<file path="src/rtl/cpu_pkg.sv">
// cpu_pkg: definitions shared by the instruction fetch path.
//   RESET_PC_DEFAULT : fetch address loaded at reset unless overridden
//   NOP_INSTR        : instruction presented while no instruction is valid
//   fetch_state_t    : fetch controller states
//   word_align()     : force a byte address onto a 32-bit word boundary
`timescale 1ns/1ps
package cpu_pkg;

  localparam logic [31:0] RESET_PC_DEFAULT = 32'h0000_0000;
  localparam logic [31:0] NOP_INSTR        = 32'h0000_0013;

  typedef enum logic {
    FETCH = 1'b0,
    DRAIN = 1'b1
  } fetch_state_t;

  function automatic logic [31:0] word_align(input logic [31:0] addr);
    return {addr[31:2], 2'b00};
  endfunction

endpackage

</file>
<file path="src/rtl/fetch_fifo.sv">
// fetch_fifo: synchronous FIFO holding fetched {pc, instruction} pairs.
// DEPTH must be a power of two so the read/write pointers wrap naturally.
//   clk, rst_n  : clock, asynchronous active-low reset
//   i_push      : write i_data at the tail
//   i_pop       : drop the head entry (caller only pops when non-empty)
//   i_flush     : discard all entries; overrides push and pop
//   o_head      : head entry, valid while o_empty is low
//   o_empty     : no entries stored
//   o_count     : current occupancy
`timescale 1ns/1ps
module fetch_fifo #(
  parameter int DEPTH = 2,
  parameter int WIDTH = 64,
  localparam int PW = $clog2(DEPTH),
  localparam int CW = $clog2(DEPTH + 1)
) (
  input  logic             clk,
  input  logic             rst_n,
  input  logic             i_push,
  input  logic [WIDTH-1:0] i_data,
  input  logic             i_pop,
  input  logic             i_flush,
  output logic [WIDTH-1:0] o_head,
  output logic             o_empty,
  output logic [CW-1:0]    o_count
);

  logic [WIDTH-1:0] r_mem [DEPTH];
  logic [PW-1:0]    r_wr_ptr;
  logic [PW-1:0]    r_rd_ptr;
  logic [CW-1:0]    r_count;

  always_ff @(posedge clk or negedge rst_n) begin
    if (!rst_n) begin
      r_wr_ptr <= '0;
      r_rd_ptr <= '0;
      r_count  <= '0;
    end else if (i_flush) begin
      r_wr_ptr <= '0;
      r_rd_ptr <= '0;
      r_count  <= '0;
    end else begin
      if (i_push) r_wr_ptr <= r_wr_ptr + 1'b1;
      if (i_pop)  r_rd_ptr <= r_rd_ptr + 1'b1;
      case ({i_push, i_pop})
        2'b10:   r_count <= r_count + 1'b1;
        2'b01:   r_count <= r_count - 1'b1;
        default: r_count <= r_count;
      endcase
    end
  end

  // Storage needs no reset: an entry is only visible after it was written.
  always_ff @(posedge clk) begin
    if (i_push && !i_flush) r_mem[r_wr_ptr] <= i_data;
  end

  assign o_head  = r_mem[r_rd_ptr];
  assign o_empty = (r_count == '0);
  assign o_count = r_count;

endmodule

</file>
<file path="src/rtl/fetch_unit.sv">
// fetch_unit: instruction fetch front end between the instruction memory
// and the control unit. Issues word-aligned sequential fetches, buffers the
// returned words with their addresses, and restarts at a new address on
// redirect, discarding responses still in flight for the old path.
//   clk, rst_n                     : clock, asynchronous active-low reset
//   imem_req_valid/ready, imem_addr: fetch request channel
//   imem_rsp_valid, imem_rdata     : in-order read responses (latency >= 1)
//   instr_valid/ready, instr, instr_pc : instruction stream to control unit
//   redirect, redirect_target      : taken branch / jump
//   perf_fetched, perf_stall       : only with FETCH_PERF_CNT_EN defined
// Parameters: RESET_PC (reset fetch address), BUF_DEPTH (2 or 4).
// Optional feature macro: FETCH_PERF_CNT_EN adds wrapping performance
// counters; without it the ports and counters do not exist.
`timescale 1ns/1ps
module fetch_unit
  import cpu_pkg::*;
#(
  parameter logic [31:0] RESET_PC  = RESET_PC_DEFAULT,
  parameter int          BUF_DEPTH = 2
) (
  input  logic        clk,
  input  logic        rst_n,
  output logic        imem_req_valid,
  input  logic        imem_req_ready,
  output logic [31:0] imem_addr,
  input  logic        imem_rsp_valid,
  input  logic [31:0] imem_rdata,
  output logic        instr_valid,
  input  logic        instr_ready,
  output logic [31:0] instr,
  output logic [31:0] instr_pc,
  input  logic        redirect,
  input  logic [31:0] redirect_target
`ifdef FETCH_PERF_CNT_EN
  ,
  output logic [31:0] perf_fetched,
  output logic [31:0] perf_stall
`endif
);

  localparam int CW = $clog2(BUF_DEPTH + 1);

  fetch_state_t  r_state;
  logic [31:0]   r_fetch_pc;
  logic [CW-1:0] r_outstanding;
  logic [CW-1:0] r_discard;

  logic [CW-1:0] w_occupancy;
  logic [CW:0]   w_inflight;
  logic          w_empty;
  logic [63:0]   w_head;
  logic          w_req_fire;
  logic          w_rsp_live;
  logic          w_push;
  logic          w_pop;
  logic [CW-1:0] w_stale;
  logic [31:0]   w_rsp_pc;

  // A request is only issued when a buffer slot is reserved for its
  // response, so the FIFO can never overflow. rst_n gates the request
  // directly so it drops the moment reset is asserted.
  assign w_inflight     = {1'b0, w_occupancy} + {1'b0, r_outstanding};
  assign imem_req_valid = rst_n && (r_state == FETCH) && !redirect &&
                          (w_inflight < (CW + 1)'(BUF_DEPTH));
  assign imem_addr      = r_fetch_pc;
  assign w_req_fire     = imem_req_valid && imem_req_ready;

  // A response only belongs to the current path in FETCH with a request
  // still owed; anything else (e.g. left over from before a reset) is dropped.
  assign w_rsp_live = imem_rsp_valid && (r_state == FETCH) && (r_outstanding != '0);
  assign w_push     = w_rsp_live && !redirect;
  assign w_pop      = instr_valid && instr_ready;

  // Responses return in order, so the oldest owed request sits
  // r_outstanding words behind the next fetch address.
  assign w_rsp_pc = r_fetch_pc - 32'({r_outstanding, 2'b00});

  // Requests still owed after a redirect, excluding one answered this cycle.
  assign w_stale = r_outstanding - CW'(w_rsp_live);

  // state | meaning
  // FETCH | normal issue; live responses are buffered
  // DRAIN | no issue; responses for the pre-redirect path are dropped
  always_ff @(posedge clk or negedge rst_n) begin
    if (!rst_n) begin
      r_state       <= FETCH;
      r_fetch_pc    <= RESET_PC;
      r_outstanding <= '0;
      r_discard     <= '0;
    end else begin
      unique case (r_state)
        FETCH: begin
          if (redirect) begin
            r_fetch_pc    <= word_align(redirect_target);
            r_outstanding <= '0;
            r_discard     <= w_stale;
            if (w_stale != '0) r_state <= DRAIN;
          end else begin
            if (w_req_fire) r_fetch_pc <= r_fetch_pc + 32'd4;
            r_outstanding <= r_outstanding + CW'(w_req_fire) - CW'(w_rsp_live);
          end
        end
        DRAIN: begin
          if (redirect) r_fetch_pc <= word_align(redirect_target);
          if (imem_rsp_valid) begin
            r_discard <= r_discard - 1'b1;
            if (r_discard == CW'(1)) r_state <= FETCH;
          end
        end
        default: r_state <= FETCH;
      endcase
    end
  end

  fetch_fifo #(
    .DEPTH (BUF_DEPTH),
    .WIDTH (64)
  ) u_fifo (
    .clk     (clk),
    .rst_n   (rst_n),
    .i_push  (w_push),
    .i_data  ({w_rsp_pc, imem_rdata}),
    .i_pop   (w_pop),
    .i_flush (redirect),
    .o_head  (w_head),
    .o_empty (w_empty),
    .o_count (w_occupancy)
  );

  assign instr_valid = !w_empty;
  assign instr       = instr_valid ? w_head[31:0]  : NOP_INSTR;
  assign instr_pc    = instr_valid ? w_head[63:32] : 32'h0000_0000;

`ifdef FETCH_PERF_CNT_EN
  always_ff @(posedge clk or negedge rst_n) begin
    if (!rst_n) begin
      perf_fetched <= 32'd0;
      perf_stall   <= 32'd0;
    end else begin
      if (w_pop) perf_fetched <= perf_fetched + 32'd1;
      if (instr_ready && !instr_valid) perf_stall <= perf_stall + 32'd1;
    end
  end
`endif

endmodule

</file>
<file path="config.mk">
export PLATFORM = ihp-sg13g2
export DESIGN_NAME = fetch_unit
export DESIGN_NICKNAME = d
export VERILOG_FILES = /design/src/rtl/cpu_pkg.sv /design/src/rtl/fetch_fifo.sv /design/src/rtl/fetch_unit.sv
export SDC_FILE = /design/constraint.sdc
export NUM_CORES = 1
export LEC_CHECK = 0
export ABC_AREA = 1
export ABC_CLOCK_PERIOD_IN_PS = 4200
export BUFFER_PORTS_ARGS = -buffer_cell sg13g2_buf_2
export CAP_MARGIN = 20
export CORE_UTILIZATION = 45
export DETAILED_ROUTE_END_ITERATION = 8
export PLACE_DENSITY = 0.75
export SYNTH_ARGS = -nofsm -noshare
export SYNTH_HDL_FRONTEND = slang
export SYNTH_HIERARCHICAL = 1
export SYNTH_SLANG_ARGS = --single-unit
</file>
<file path="constraint.sdc">
create_clock -name clk -period 4.2 [get_ports clk]
set_input_delay 0.42 -clock clk [delete_from_list [all_inputs] [get_ports clk]]
set_output_delay 0.42 -clock clk [all_outputs]
set_load 0.05 [all_outputs]
</file>
; Word level (Yosys, flattened, before mapping)
; Memory sizes are Yosys's and may differ from the RTL's.
; Cells that the tools add are included.
[word_totals]
mem_bits_rw = 128
reg_bits = 41
n_memories = 1
output_inout_bits = 98
word_cells = 70
[mem_list]
columns = memory, words, width, rd, rd_clocked_by_memory_dff, wr, line_no
row1 = u_fifo.r_mem, 2, 64, 1, 0, 1, fetch_fifo.sv:28  ; logic [WIDTH-1:0] r_mem [DEPTH];
[op_classes]
add_sub_neg = 11
bitwise = 1
magnitude_cmp = 1
n_reduce_logical = 19
n_eq_ne = 7
muxes = 23
[ops]
columns = operator, n
row1 = two-way mux 32 bit, 5
row2 = one-hot mux 32 bit (2 select lines), 1
row3 = adder 32 x 3 -> 32 bit (second input constant), 1
row4 = subtractor 32 x 4 -> 32 bit, 1
row5 = two-way mux 1 bit, 10
row6 = logical AND 1 bit, 9
row7 = two-way mux 2 bit, 4
row8 = one-hot mux 2 bit (2 select lines), 2
row9 = nonzero test 2 bit, 4
row10 = inequality test 2 bit (second input constant), 3
row11 = == test 2 x 1 -> 1 bit (second input constant), 2
row12 = AND reduction 2 bit, 2
row13 = subtractor 2 x 1 -> 2 bit, 2
row14 = subtractor 2 x 1 -> 2 bit (second input constant), 2
row15 = adder 2 x 2 -> 3 bit, 1
row16 = < comparator 3 x 2 -> 1 bit (second input constant), 1
row17 = inequality test 3 bit (second input constant), 1
row18 = nonzero test 3 bit, 1
row19 = adder 1 bit (second input constant), 2
row20 = adder 2 x 1 -> 2 bit, 1
row21 = adder 2 x 1 -> 2 bit (second input constant), 1
row22 = == test 2 bit (second input constant), 1
row23 = logical NOT 1 bit, 2
row24 = logical NOT 2 bit, 1
row25 = 2 further kinds, 2

; Logic depth before layout (Yosys ltp)
; Gate-level depths: netlist of run 1.
[logic_depth]
ltp_word = 8
mapped_depth = 27

; Hierarchy
; The synthesis of run 1 kept the hierarchy.
[modules_own_cells]
columns = module, cells_per_inst, instances, seq_area_each_um2, area_each_um2
row1 = fetch_fifo, 578, 1, 6466.5, 11176.7
row2 = fetch_unit, 452, 1, 1714.6, 5599.0

; Worst setup path before layout of run 1
; Ideal clock, no wire load.
[synth_timing]
path_type = register to register
startpoint = register r_fetch_pc[3], in the netlist imem_addr[3]
endpoint = memory u_fifo.r_mem[0][59]
required_ns = 4.078
arrival_time_ns = 2.496
path_stages_with_launch = 27
synth_period_minus_slack_ns = 2.618
path_slack_ns = 1.582
cell_sequence = dfrbpq_1 > xor2_1 > nor2_1 > a21oi_1 > nand2_1 > nor2_1 > nand2_1 > nor2_2 > nand2_1 > nor2_1 > nand2_1 > nor2_1 > inv_1 > nor2_1 > inv_1 > nor2_1 > inv_1 > nor2_2 > nand2_1 > nor3_1 > inv_2 > nor2_1 > nand2_1 > o21ai_1 > nand2_1 > inv_1 > o21ai_1
[synth_via]
elab_chain_len = 1
[synth_lines]
columns = element, line_no
row1 = start: declaration, fetch_unit.sv:44  ; logic [31:0] r_fetch_pc;
row2 = start signal: assignment, fetch_unit.sv:94  ; r_fetch_pc <= word_align(redirect_target);
row3 = start signal: assignment, fetch_unit.sv:99  ; if (w_req_fire) r_fetch_pc <= r_fetch_pc + 32'd4;
row4 = start signal: assignment, fetch_unit.sv:104  ; if (redirect) r_fetch_pc <= word_align(redirect_target);
row5 = subtractor 32 x 4 -> 32 bit, fetch_unit.sv:76  ; assign w_rsp_pc = r_fetch_pc - 32'({r_outstanding, 2'b00});
row6 = via w_rsp_pc[27], fetch_unit.sv:57  ; logic [31:0] w_rsp_pc;
row7 = end: declaration, fetch_fifo.sv:28
; The timed path passes the listed nets, and every way through them passes these cells.

; Worst setup path in the final report of run 1
[layout_timing]
startpoint = register r_outstanding[1]
endpoint = memory u_fifo.r_mem[0][59]
[layout_via]
word_cells_on_any_way = 7
classes_between = 1 x add/sub / 2 x mux / 4 x reduce/logical
[layout_rtl]
columns = element, line_no
row1 = start: declaration, fetch_unit.sv:45  ; logic [CW-1:0] r_outstanding;
row2 = start signal: assignment, fetch_unit.sv:100  ; r_outstanding <= r_outstanding + CW'(w_req_fire) - CW'(w_rsp_live);
row3 = subtractor 32 x 4 -> 32 bit, fetch_unit.sv:76
row4 = via w_rsp_pc[27], fetch_unit.sv:57
; The timed path passes the listed nets, and every way through them passes these cells.

==> key figures, run 1 <==
Place
  – DP Area: about 19000 µm²
  – Routability Congestion: about 0.53
  – Port Buf Inserts: ~160
  – Dpl cells: around 1300
  – Detail Placement HPWL: about 24000 µm

Detailed routing
  – Vias per Instance: 5.365
  – DRT Pass-1 Iters: 5
  – Iter 0 DRT Violations: roughly 280
  – Final WL: just over 30000 µm
  – Post-DR wirelength/cell: approximately 22 µm
  – Via count: 7484
  – Drt drc: 0
  – Antenna Nets Post-Route: 0

CTS
  – Clock Pin Slew Worst Setup and Hold Paths: 30 ps
  – TritonCTS buffer count: slightly below 50
  – Clock sinks: 167
  – Post_cts resized: 0
  – Hold_buf cts: 0
  – Worst skew pair latency: 370 ps
  – Root Driver: buf_8
  – Htree depth: 5
  – Setup Fix Bufs, Post-CTS: 0
  – CTS max path bufs: 3
  – CTS tree: done

Floorplanning
  – Initial core utilization: 46.11%
  – Ports: between 150 and 200
  – Chip width: ~230 µm
  – Rows: 50
  – Die area: roughly 52000 µm²
  – Core footprint: roughly 36000 µm²
  – Well Taps: 0
  – Die H: roughly 230 µm

Finish
  – Synthesis-to-layout area growth: 19.80%
  – Final nets: 1460
  – Post-route cell area: ~20000 µm²
  – Fill count: just over 2000
  – Fraction of layout cells with a size suffix above 1: 16.56%
  – FF/Latch Area: between 8000 and 9000 µm²
  – Final Non-Filler Cells: 1395
  – Multi-input gate area: about 6700 µm²
  – # diodes: 0

Timing
  – Clock Skews: roughly 5.6 ps
  – Max-fanout violation count: 1
  – F_max: 345.5 MHz
  – Setup violations, final: 0
  – Setup TNS: 0 ps
  – Max-slew headroom: around four fifths
  – Fin crit share: between 60 and 70%
  – Unrepaired setup endpoints after global routing: no
  – Final min period: a little under 3000 ps
  – Worst-Margin Slew: 523.9 ps
  – Final count of pins violating max slew: 0
  – Hold Vio Cnt, Final: 0

Job
  – Max-cap viol count: 0

Critical path
  – CP Data Arrival Time: ~3100 ps
  – CP Data Required Time: roughly 4400 ps
  – Crit Path Category: reg2reg
  – CP Launch Type: flip-flop
  – Max FO, Critical Path: 8
  – Worst Setup End Kind: flip-flop

Logic synthesis
  – FF+latch count, synth: about 170
  – Synth Instances: 1030
  – Synth Flop Type: dfrbpq_1
  – YS warnings: 4
  – Synth Area per Inst: roughly 16 µm²
  – Mapped Area: approximately 17000 µm²
  – Sequential fraction of the synthesis area: 48.77%
  – Synth cell types: 34

Global route
  – Number of global-route vias before repair: around 8000
  – GRT Resource Usage Total: 7.950%
  – Initial antenna violation count: 0
  – GRT overflow: 0
  – First-pass GRT wire length: 48860 µm
  – Largest net degree at the start of global routing: 17

Status
  – Failing checks: fanout limit
  – Status: finished with violations

Pwr
  – P_leak: around 1100 nW
  – Maximum VDD drop: between 9 and 10 mV
  – Pwr Density: between 300 and 400 nW/µm²

Min path
  – Min-delay worst type: in2reg
[layout make-up]
class | instances | share of cell area, %
Clock inverter | 7 | 0.1896
Inverter | 117 | 3.250
Clock buffer | 49 | 7.484
Sequential cell | 167 | 40.71
Multi-Input combinational cell | 676 | 33.21
Timing Repair Buffer | 247 | 10.39
Tie cell | 132 | 4.767
[worst max-delay path, cell delays in order, from the launching register on]
cell and delay, ps:
dfrbpq_1 260, xor2_1 180, nor2_1 50, a21oi_1 100
nand2_1 100, nor2_1 100, nand2_1 140, nor2_2 100
nand2_1 110, nor2_1 110, nand2_1 110, nor2_1 110
inv_1 50, nor2_1 90, inv_1 60, nor2_1 100
inv_1 80, nor2_2 80, nand2_1 80, nor3_1 180
inv_2 100, nor2_1 70, nand2_1 100, o21ai_1 110
nand2_1 70, inv_1 50, o21ai_1 70
[cell usage in the layout, fill, tap and decap left out]
cell      instances
inv_4             1
inv_2             6
nand2_1         185
a21oi_1          23
nor4_1            6
xor2_1            5
nand2_2           3
tielo             4
o21ai_1         193
and3_1            1
nand4_1           8
nor3_1            6
mux2_1           65
and2_1            1
buf_2           163
nand2b_1         12
a22oi_1           7
buf_8            33
nor2b_1          64
nor2_1           29
nand3b_1          1
a221oi_1          1
tiehi           128
dfrbpq_1        167
nor3_2            5
buf_1            84
nand3_1          12
nor2_2            3
nand2b_2          1
buf_16           16
xnor2_1          26
a21o_1           19
inv_1           117
[per-stage QoR]
step | total power, mW | util (%) | hold WS [ps] | setup WS, ps
after floorplan | 4.388 | - | 265.8 | 1582
after global placement | 4.807 | 51.01 | 277.1 | 1423
after detailed placement | 4.854 | 51.01 | 280.5 | 1346
after CTS | 6.524 | 55.25 | 203.1 | 1334
after global routing | 6.781 | 55.25 | 193.2 | 936.4
final | 6.473 | 55.25 | 230.3 | 1306
[sequential cells by signal, indices dropped and copies added (netlist names)]
signal,cells
r_state,1
r_outstanding,2
u_fifo/r_wr_ptr,1
r_discard,2
u_fifo/r_rd_ptr,1
imem_addr,30
u_fifo/o_count,2
u_fifo/r_mem,128
[logic make-up after synthesis]
kind of cell	synth area share, %
compound gates	13.66
xor+xnor	2.682
buf+inv	11.36
flops	48.77
mux	7.030
other cells	0.08653
simple gates	16.42
[per-layer routing]
metal	GRT usage [%]	part of all wire [%]	wire length [µm]	vias up
Metal1	-	-	-	4071
Metal5	0	0	0	-
Metal2	19.21	53	16350	3305
Metal3	13.05	45	13970	108
Metal4	0.1347	2.0	623	0
[where the power goes]
group | internal [mW] | switching [mW]
Sequential | 2.76 | 0.203
Combinational | 0.702 | 1.16
Clock | 1.13 | 0.515
Total | 4.60 | 1.88
[cell usage after synthesis (2+ instances only)]
library cell | number | area share, %
a21o_1 | 19 | 1.4
a21oi_1 | 23 | 1.2
a22oi_1 | 7 | 0.45
buf_1 | 20 | 0.87
buf_16 | 11 | 3.0
buf_2 | 2 | 0.11
buf_4 | 26 | 2.2
buf_8 | 9 | 1.3
dfrbpq_1 | 167 | 49
inv_1 | 110 | 3.6
inv_2 | 6 | 0.26
mux2_1 | 65 | 7.0
nand2_1 | 185 | 8.0
nand2_2 | 3 | 0.19
nand2b_1 | 12 | 0.65
nand3_1 | 12 | 0.65
nand4_1 | 8 | 0.52
nor2_1 | 29 | 1.3
nor2_2 | 3 | 0.19
nor2b_1 | 64 | 3.5
nor3_1 | 6 | 0.32
nor3_2 | 5 | 0.49
nor4_1 | 6 | 0.39
o21ai_1 | 193 | 10
xnor2_1 | 26 | 2.2
xor2_1 | 5 | 0.43
[worst paths after layout]
check,startpoint,to,slack [ps],cells after the start
max,r_outstanding[1],u_fifo/r_mem[0][59],1310,26
min reg2reg,u_fifo/r_mem[0][46],u_fifo/r_mem[0][46],290,2
min,redirect_target[5],imem_addr[5],230,3
max in group asynchronous,rst_n,r_state,2890,5
min in group asynchronous,rst_n,imem_addr[23],300,1
max reg2reg,r_outstanding[1],u_fifo/r_mem[0][59],1310,26
(Power assumes the default switching activity.)
==> run 2, diff against run 1 <==
Settings changed: ABC_CLOCK_PERIOD_IN_PS 4200 to 2830.
Clock period 4.2 ns to 2.83 ns, I/O delays scaled along.
==> run 2 against run 1 <==
The run still ends with fanout limit unresolved; global-route usage up 0.12 points; sequential share of layout area down 0.43 points; sequential cell count unchanged; routed wire length up 2.8%; cell area up 1.1%; power up 49%; critical endpoint is now u_fifo/r_mem[1][59]; largest cell class unchanged.
==> key figures, run 2 (same netlist as run 1, synthesis figures left out) <==
Detailed routing
  – Via count: 7642 (+2.1%)
  – Antenna Nets Post-Route: 0 (unchanged)
  – Final WL: 31800 µm (+2.8%)
  – Post-DR wirelength/cell: 22.46 µm (+1.2%)
  – DRT Pass-1 Iters: 4 (-1)
  – Drt drc: 0 (unchanged)
  – Vias per Instance: 5.397 (+0.60%)
  – Iter 0 DRT Violations: 403 (+47%)

Pwr
  – Switching part of the total: 29.25% (+0.27 points)
  – Part of the power in registers: 45.6% (-0.2 points)
  – Clock power frac: 25.4% (about the same)
  – Internal power: 6.834 mW (+49%)
  – Switching power: 2.826 mW (+51%)
  – Logic gate share of total power: 29.0% (+0.3 points)
  – Maximum VDD drop: 8.097 mV (-17%)
  – P_leak: 1126 nW (-0.28%)
  – PnR Total Power: 9.661 mW (+49%)
  – Pwr Density: 475.7 nW/µm² (+48%)

Critical path
  – Reg2Reg Depth: 26 (unchanged)
  – CP Launch Type: flip-flop
  – Worst R2R Start: imem_addr[3]
  – Crit Path Category: reg2reg
  – Max FO, Critical Path: 5 (-3)
  – CP Data Required Time: 3070 ps (-1370 ps)
  – CP Data Arrival Time: 2820 ps (-320 ps)
  – Worst flop-to-flop path endpoint: u_fifo/r_mem[1][59]
  – R2R setup slack: 260 ps (-1050 ps)
  – Worst Setup End Kind: flip-flop

Min path
  – Min-delay worst type: in2reg
  – Sink of the worst hold path: imem_addr[2]
  – Hold Path Depth: 3 (unchanged)
  – Hold path start: redirect_target[2]

Floorplanning
  – Core footprint: 36380 µm² (unchanged)
  – Initial core utilization: 46.11% (unchanged)
  – Ports: 168 (unchanged)
  – Chip width: 228.1 µm (unchanged)
  – Rows: 50 (unchanged)
  – Die area: 52020 µm² (unchanged)
  – Well Taps: 0 (unchanged)
  – Die H: 228.1 µm (unchanged)

Finish
  – Fraction of layout cells with a size suffix above 1: 17.66% (+1.1 points)
  – Synthesis-to-layout area growth: 21.07%
  – Final nets: 1481 (+1.4%)
  – # diodes: 0 (unchanged)
  – Commonest non-fill, non-tap cell in the layout: o21ai_1
  – Top reg by flops: u_fifo/r_mem
  – Most frequent cells in the layout: o21ai_1 (193), nand2_1 (180), buf_2 (171)
  – Core Util, Final: 55.83% (+0.58 points)
  – Max reg flops: 128 (unchanged)

Timing
  – Final count of pins violating max slew: 0 (unchanged)
  – Setup violations, final: 0 (unchanged)
  – Hold Vio Cnt, Final: 0 (unchanged)
  – Max-fanout violation count: 1 (unchanged)
  – Final min period: 2570 ps (-324.0 ps)
  – Fin crit share: 90.83% (+22 points)
  – Clock Skews: 6.051 ps (+0.4564 ps)
  – Worst-Margin Slew: 515.6 ps (-8.266 ps)
  – Max-slew headroom: 79.44% (+0.33 points)
  – F_max: 389.0 MHz (+13%)

Status
  – Failing checks: fanout limit
  – Status: finished with violations

CTS
  – Htree depth: 5 (unchanged)
  – CTS max path bufs: 3 (unchanged)
  – Hold_buf cts: 0 (unchanged)
  – Root Driver: buf_8
  – Clock sinks: 167 (unchanged)
  – CTS tree: done
  – TritonCTS buffer count: 49 (unchanged)
  – Clock Pin Slew Worst Setup and Hold Paths: 30 ps (about the same)
  – Worst skew pair latency: 370 ps (about the same)

Place
  – Port Buf Inserts: 163 (unchanged)
  – Detail Placement HPWL: 24810 µm (+1.5%)
  – Routability Congestion: 0.5379 (+1.9%)

Global route
  – Largest net degree at the start of global routing: 17 (unchanged)
  – First-pass GRT wire length: 49400 µm (+1.1%)
  – GRT Resource Usage Total: 8.071% (+0.12 points)
  – Initial antenna violation count: 0 (unchanged)
  – Number of global-route vias before repair: 7978 (+1.7%)
  – GRT overflow: 0 (unchanged)

Job
  – Max-cap viol count: 0 (unchanged)
[run 2: how the worst max path moves through the flow]
stage                     start             endpoint  cells past startpoint
2_1_floorplan      imem_addr[3]  u_fifo/r_mem[0][59]                     26
3_3_place_gp   r_outstanding[0]  u_fifo/r_mem[0][59]                     27
3_5_place_dp       imem_addr[3]  u_fifo/r_mem[1][59]                     26
4_1_cts            imem_addr[3]  u_fifo/r_mem[1][59]                     26
5_1_grt            imem_addr[3]  u_fifo/r_mem[1][59]                     26
6_report           imem_addr[3]  u_fifo/r_mem[1][59]                     26
[run 2: metrics by stage]
stage	setup TNS, ps	hold slack [ps]	cells	cell area, µm²	setup WS [ps]
CTS	0	62.25	1406	20200	11.58
floorplan	0	265.8	1160	17720	212.5
detailed placement	-49.45	281.0	1350	18650	-34.08
global placement	0	277.2	1350	18650	140.4
finish	0	88.05	1416	20310	259.5
global route	-118.7	59.84	1416	20310	-50.65
[run 2: power by group through the flow]
stage,logic [mW],clock network [mW],registers (mW)
2_1_floorplan,1.98,0,4.53
3_3_place_gp,2.76,0,4.41
3_5_place_dp,2.79,0,4.43
4_1_cts,2.81,2.48,4.40
5_1_grt,3.04,2.60,4.46
6_report,2.80,2.45,4.41
[run 2: critical path, cell delays in order, from the launching register on]
cell	delay, ps
dfrbpq_1	250
xor2_1	170
nor2_1	80
a21oi_2	90
nand2_2	80
nor2_2	90
nand2_2	80
nor2_2	100
nand2_2	90
nor2_2	90
nand2_2	80
nor2_2	70
inv_1	40
nor2_1	100
inv_1	80
nor2_2	70
inv_1	60
nor2_2	90
nand2_2	70
nor3_2	120
inv_2	70
nor2_1	60
nand2_1	100
o21ai_1	110
nand2_1	60
inv_1	50
o21ai_1	70
[run 2: layer usage]
metal | vias up | routed length (µm) | global-route usage (%)
Metal3 | 137 | 14630 | 13.47
Metal5 | - | 4 | 0
Metal1 | 4115 | - | -
Metal4 | 2 | 704 | 0
Metal2 | 3388 | 16460 | 19.36
[run 2: timing repair]
item,CTS,global route
gates resized for setup,1,10
pin swaps,0,5
setup buffers,0,10
setup endpoints to repair,4,24
[run 2: layout make-up]
cell class / count / area [µm²]
sequential: 167 / 8181
clock buffer: 49 / 1504
clock inverter: 7 / 38.10
tie: 132 / 958.0
fill: 1990 / 16070
multi-input combinational: 676 / 6721
timing repair buffer: 268 / 2255
inverter: 117 / 653.2
==> run 3, diff against run 2 <==
--- a/config.mk
+++ b/config.mk
@@ -12,5 +12,5 @@
 export CORE_UTILIZATION = 45
 export DETAILED_ROUTE_END_ITERATION = 8
-export PLACE_DENSITY = 0.75
+export PLACE_DENSITY = 0.68
 export SYNTH_ARGS = -nofsm -noshare
 export SYNTH_HDL_FRONTEND = slang
==> constraint.sdc (replaced) <==
create_clock -name clk -period 2.83 [get_ports clk]
set_input_delay 0.1415 -clock clk [delete_from_list [all_inputs] [get_ports clk]]
set_output_delay 0.1415 -clock clk [all_outputs]
set_load 0.05 [all_outputs]
==> run 3 against run 2 <==
The run still ends with fanout limit unresolved; clock power about the same; cell count increased by 2.0%; worst hold slack got worse by 62 ps; critical path depth did not move; first-iteration DRC count decreased by 27%; global-route usage about the same; sequential cell count did not move; critical path type unchanged; largest power group unchanged.
==> key figures, run 3 (same netlist as run 1, synthesis figures left out) <==
Critical path
  – Crit Path Category: reg2reg
  – Worst Setup End Kind: flip-flop
  – R2R setup slack: 280 ps (+20 ps)
  – CP Launch Type: flip-flop
  – CP Data Required Time: 3070 ps (about the same)
  – CP Data Arrival Time: 2790 ps (-30 ps)
  – Max FO, Critical Path: 5 (unchanged)

CTS
  – Worst skew pair latency: 370 ps (about the same)
  – Root Driver: buf_8
  – CTS max path bufs: 3 (unchanged)
  – Clock sinks: 167 (unchanged)
  – Clock Pin Slew Worst Setup and Hold Paths: 30 ps (about the same)
  – Htree depth: 5 (unchanged)
  – TritonCTS buffer count: 49 (unchanged)
  – CTS tree: done

Status
  – Failing checks: fanout limit
  – Status: finished with violations

Place
  – Port Buf Inserts: 163 (unchanged)
  – Routability Congestion: 0.5438 (+1.1%)
  – DP Area: 18600 µm² (-0.24%)
  – Detail Placement HPWL: 24440 µm (-1.5%)
  – Dpl cells: 1345 (-0.37%)

Timing
  – Fin crit share: 89.95% (-0.88 points)
  – Setup violations, final: 0 (unchanged)
  – Final min period: 2546 ps (-24.90 ps)
  – Max-slew headroom: 79.24% (-0.19 points)
  – Max-fanout violation count: 1 (unchanged)
  – Clock Skews: 7.645 ps (+1.594 ps)
  – Final hold slack: 25.79 ps (-62.26 ps)
  – F_max: 392.8 MHz (+0.98%)
  – Final count of pins violating max slew: 0 (unchanged)
  – Hold Vio Cnt, Final: 0 (unchanged)
  – Worst-Margin Slew: 520.5 ps (+4.845 ps)

Floorplanning
  – Well Taps: 0 (unchanged)
  – Rows: 50 (unchanged)
  – Ports: 168 (unchanged)
  – Core footprint: 36380 µm² (unchanged)
  – Chip width: 228.1 µm (unchanged)
  – Die area: 52020 µm² (unchanged)
  – Initial core utilization: 46.11% (unchanged)
  – Die H: 228.1 µm (unchanged)

Global route
  – GRT Resource Usage Total: 8.081% (+0.0093 points)
  – Initial antenna violation count: 0 (unchanged)
  – First-pass GRT wire length: 49820 µm (+0.84%)
  – Number of global-route vias before repair: 8194 (+2.7%)
  – GRT overflow: 0 (unchanged)
  – Largest net degree at the start of global routing: 17 (unchanged)

Pwr
  – Pwr Density: 462.8 nW/µm² (-2.7%)
  – Clock power frac: 25.4% (about the same)
  – Maximum VDD drop: 8.950 mV (+11%)
  – Internal power: 6.858 mW (+0.35%)
  – Logic gate share of total power: 29.1% (about the same)
  – Part of the power in registers: 45.6% (about the same)
  – P_leak: 1101 nW (-2.3%)
  – Switching power: 2.797 mW (-1.1%)
  – Switching part of the total: 28.96% (-0.29 points)
  – PnR Total Power: 9.656 mW (about the same)

Detailed routing
  – Antenna Nets Post-Route: 0 (unchanged)
  – Via count: 7634 (-0.10%)
  – Wl on Metal2: 16170 µm (-1.8%)
  – Top Layer Used: Metal5
  – Final WL: 31450 µm (-1.1%)
  – Post-DR wirelength/cell: 21.78 µm (-3.0%)
  – Iter 0 DRT Violations: 293 (-27%)
  – Metal3 Wirelength: 14610 µm (-0.12%)
  – DRT Pass-1 Iters: 4 (unchanged)
  – Metal4 wire length: 656 µm (-6.8%)
  – Vias per Instance: 5.287 (-2.0%)
  – Drt drc: 0 (unchanged)

Finish
  – Commonest non-fill, non-tap cell in the layout: o21ai_1
  – Core Util, Final: 57.36% (+1.5 points)
  – Fraction of layout cells with a size suffix above 1: 16.69% (-0.97 points)
  – Synthesis-to-layout area growth: 24.38%
  – Max reg flops: 128 (unchanged)
  – Final nets: 1509 (+1.9%)
  – Post-route cell area: 20870 µm² (+2.7%)
  – Most frequent cells in the layout: o21ai_1 (193), nand2_1 (181), dfrbpq_1 (167)
  – Fill count: 1980 (-0.50%)
  – # diodes: 0 (unchanged)
  – Top reg by flops: u_fifo/r_mem
  – Final Non-Filler Cells: 1444 (+2.0%)

Job
  – Max-cap viol count: 0 (unchanged)

Min path
  – Min-delay worst type: in2reg
## run 3: final cells by class
type	count	area (µm²)	share of cell area [%]
Inverter	117	653.2	3.130
Clock buffer	49	1504	7.209
Timing Repair Buffer	296	2818	13.50
Multi-Input combinational cell	676	6713	32.17
Sequential cell	167	8181	39.21
Clock inverter	7	38.10	0.1826
Tie cell	132	958.0	4.591
## run 3: worst max-delay path, stage by stage, from the launching register on
cell	delay [ps]
dfrbpq_1	250
xor2_1	160
nor2_1	70
a21oi_2	90
nand2_2	80
nor2_2	80
nand2_2	80
nor2_2	100
nand2_2	80
nor2_2	80
nand2_2	70
nor2_1	90
inv_1	50
nor2_1	90
inv_1	60
nor2_1	100
inv_1	70
nor2_2	80
nand2_1	90
nor3_2	140
inv_2	70
nor2_1	60
nand2_1	100
o21ai_1	110
nand2_1	60
inv_1	50
o21ai_1	60
## run 3: what timing repair did
action	CTS	global route
resized for setup	0	9
setup buffers	0	2
hold buffers	41	0
endpoints found under the hold margin	73	0
endpoints found under the setup margin	0	18
## run 3: path summary, 6_finish.rpt
kind                                       end                 from  depth (start not counted)
max                        u_fifo/r_mem[0][59]         imem_addr[3]                         26
min                               imem_addr[6]   redirect_target[6]                          3
max reg2reg                u_fifo/r_mem[0][59]         imem_addr[3]                         26
min reg2reg                u_fifo/r_mem[0][25]  u_fifo/r_mem[0][25]                          2
max in group asynchronous         r_discard[0]                rst_n                          3
min in group asynchronous         imem_addr[4]                rst_n                          2
## run 3: power by group through the flow
stage	clock (mW)	combinational (mW)	sequential, mW
CTS	2.49	2.83	4.40
detailed placement	0	2.79	4.43
finish	2.45	2.81	4.40
global route	2.60	3.07	4.46
global placement	0	2.77	4.41
floorplan	0	1.98	4.53
## run 3: metrics by stage
step,setup TNS [ps],setup slack (ps)
after floorplan,0,212.5
after global placement,0,150.8
after detailed placement,0,48.75
after CTS,0,27.69
after global routing,-15.57,-8.438
final,0,284.4
## run 3: routing by layer
layer	up-vias	global-route usage, %
Metal5	-	0
Metal4	2	0.1263
Metal3	105	13.72
Metal2	3357	18.96
Metal1	4170	-
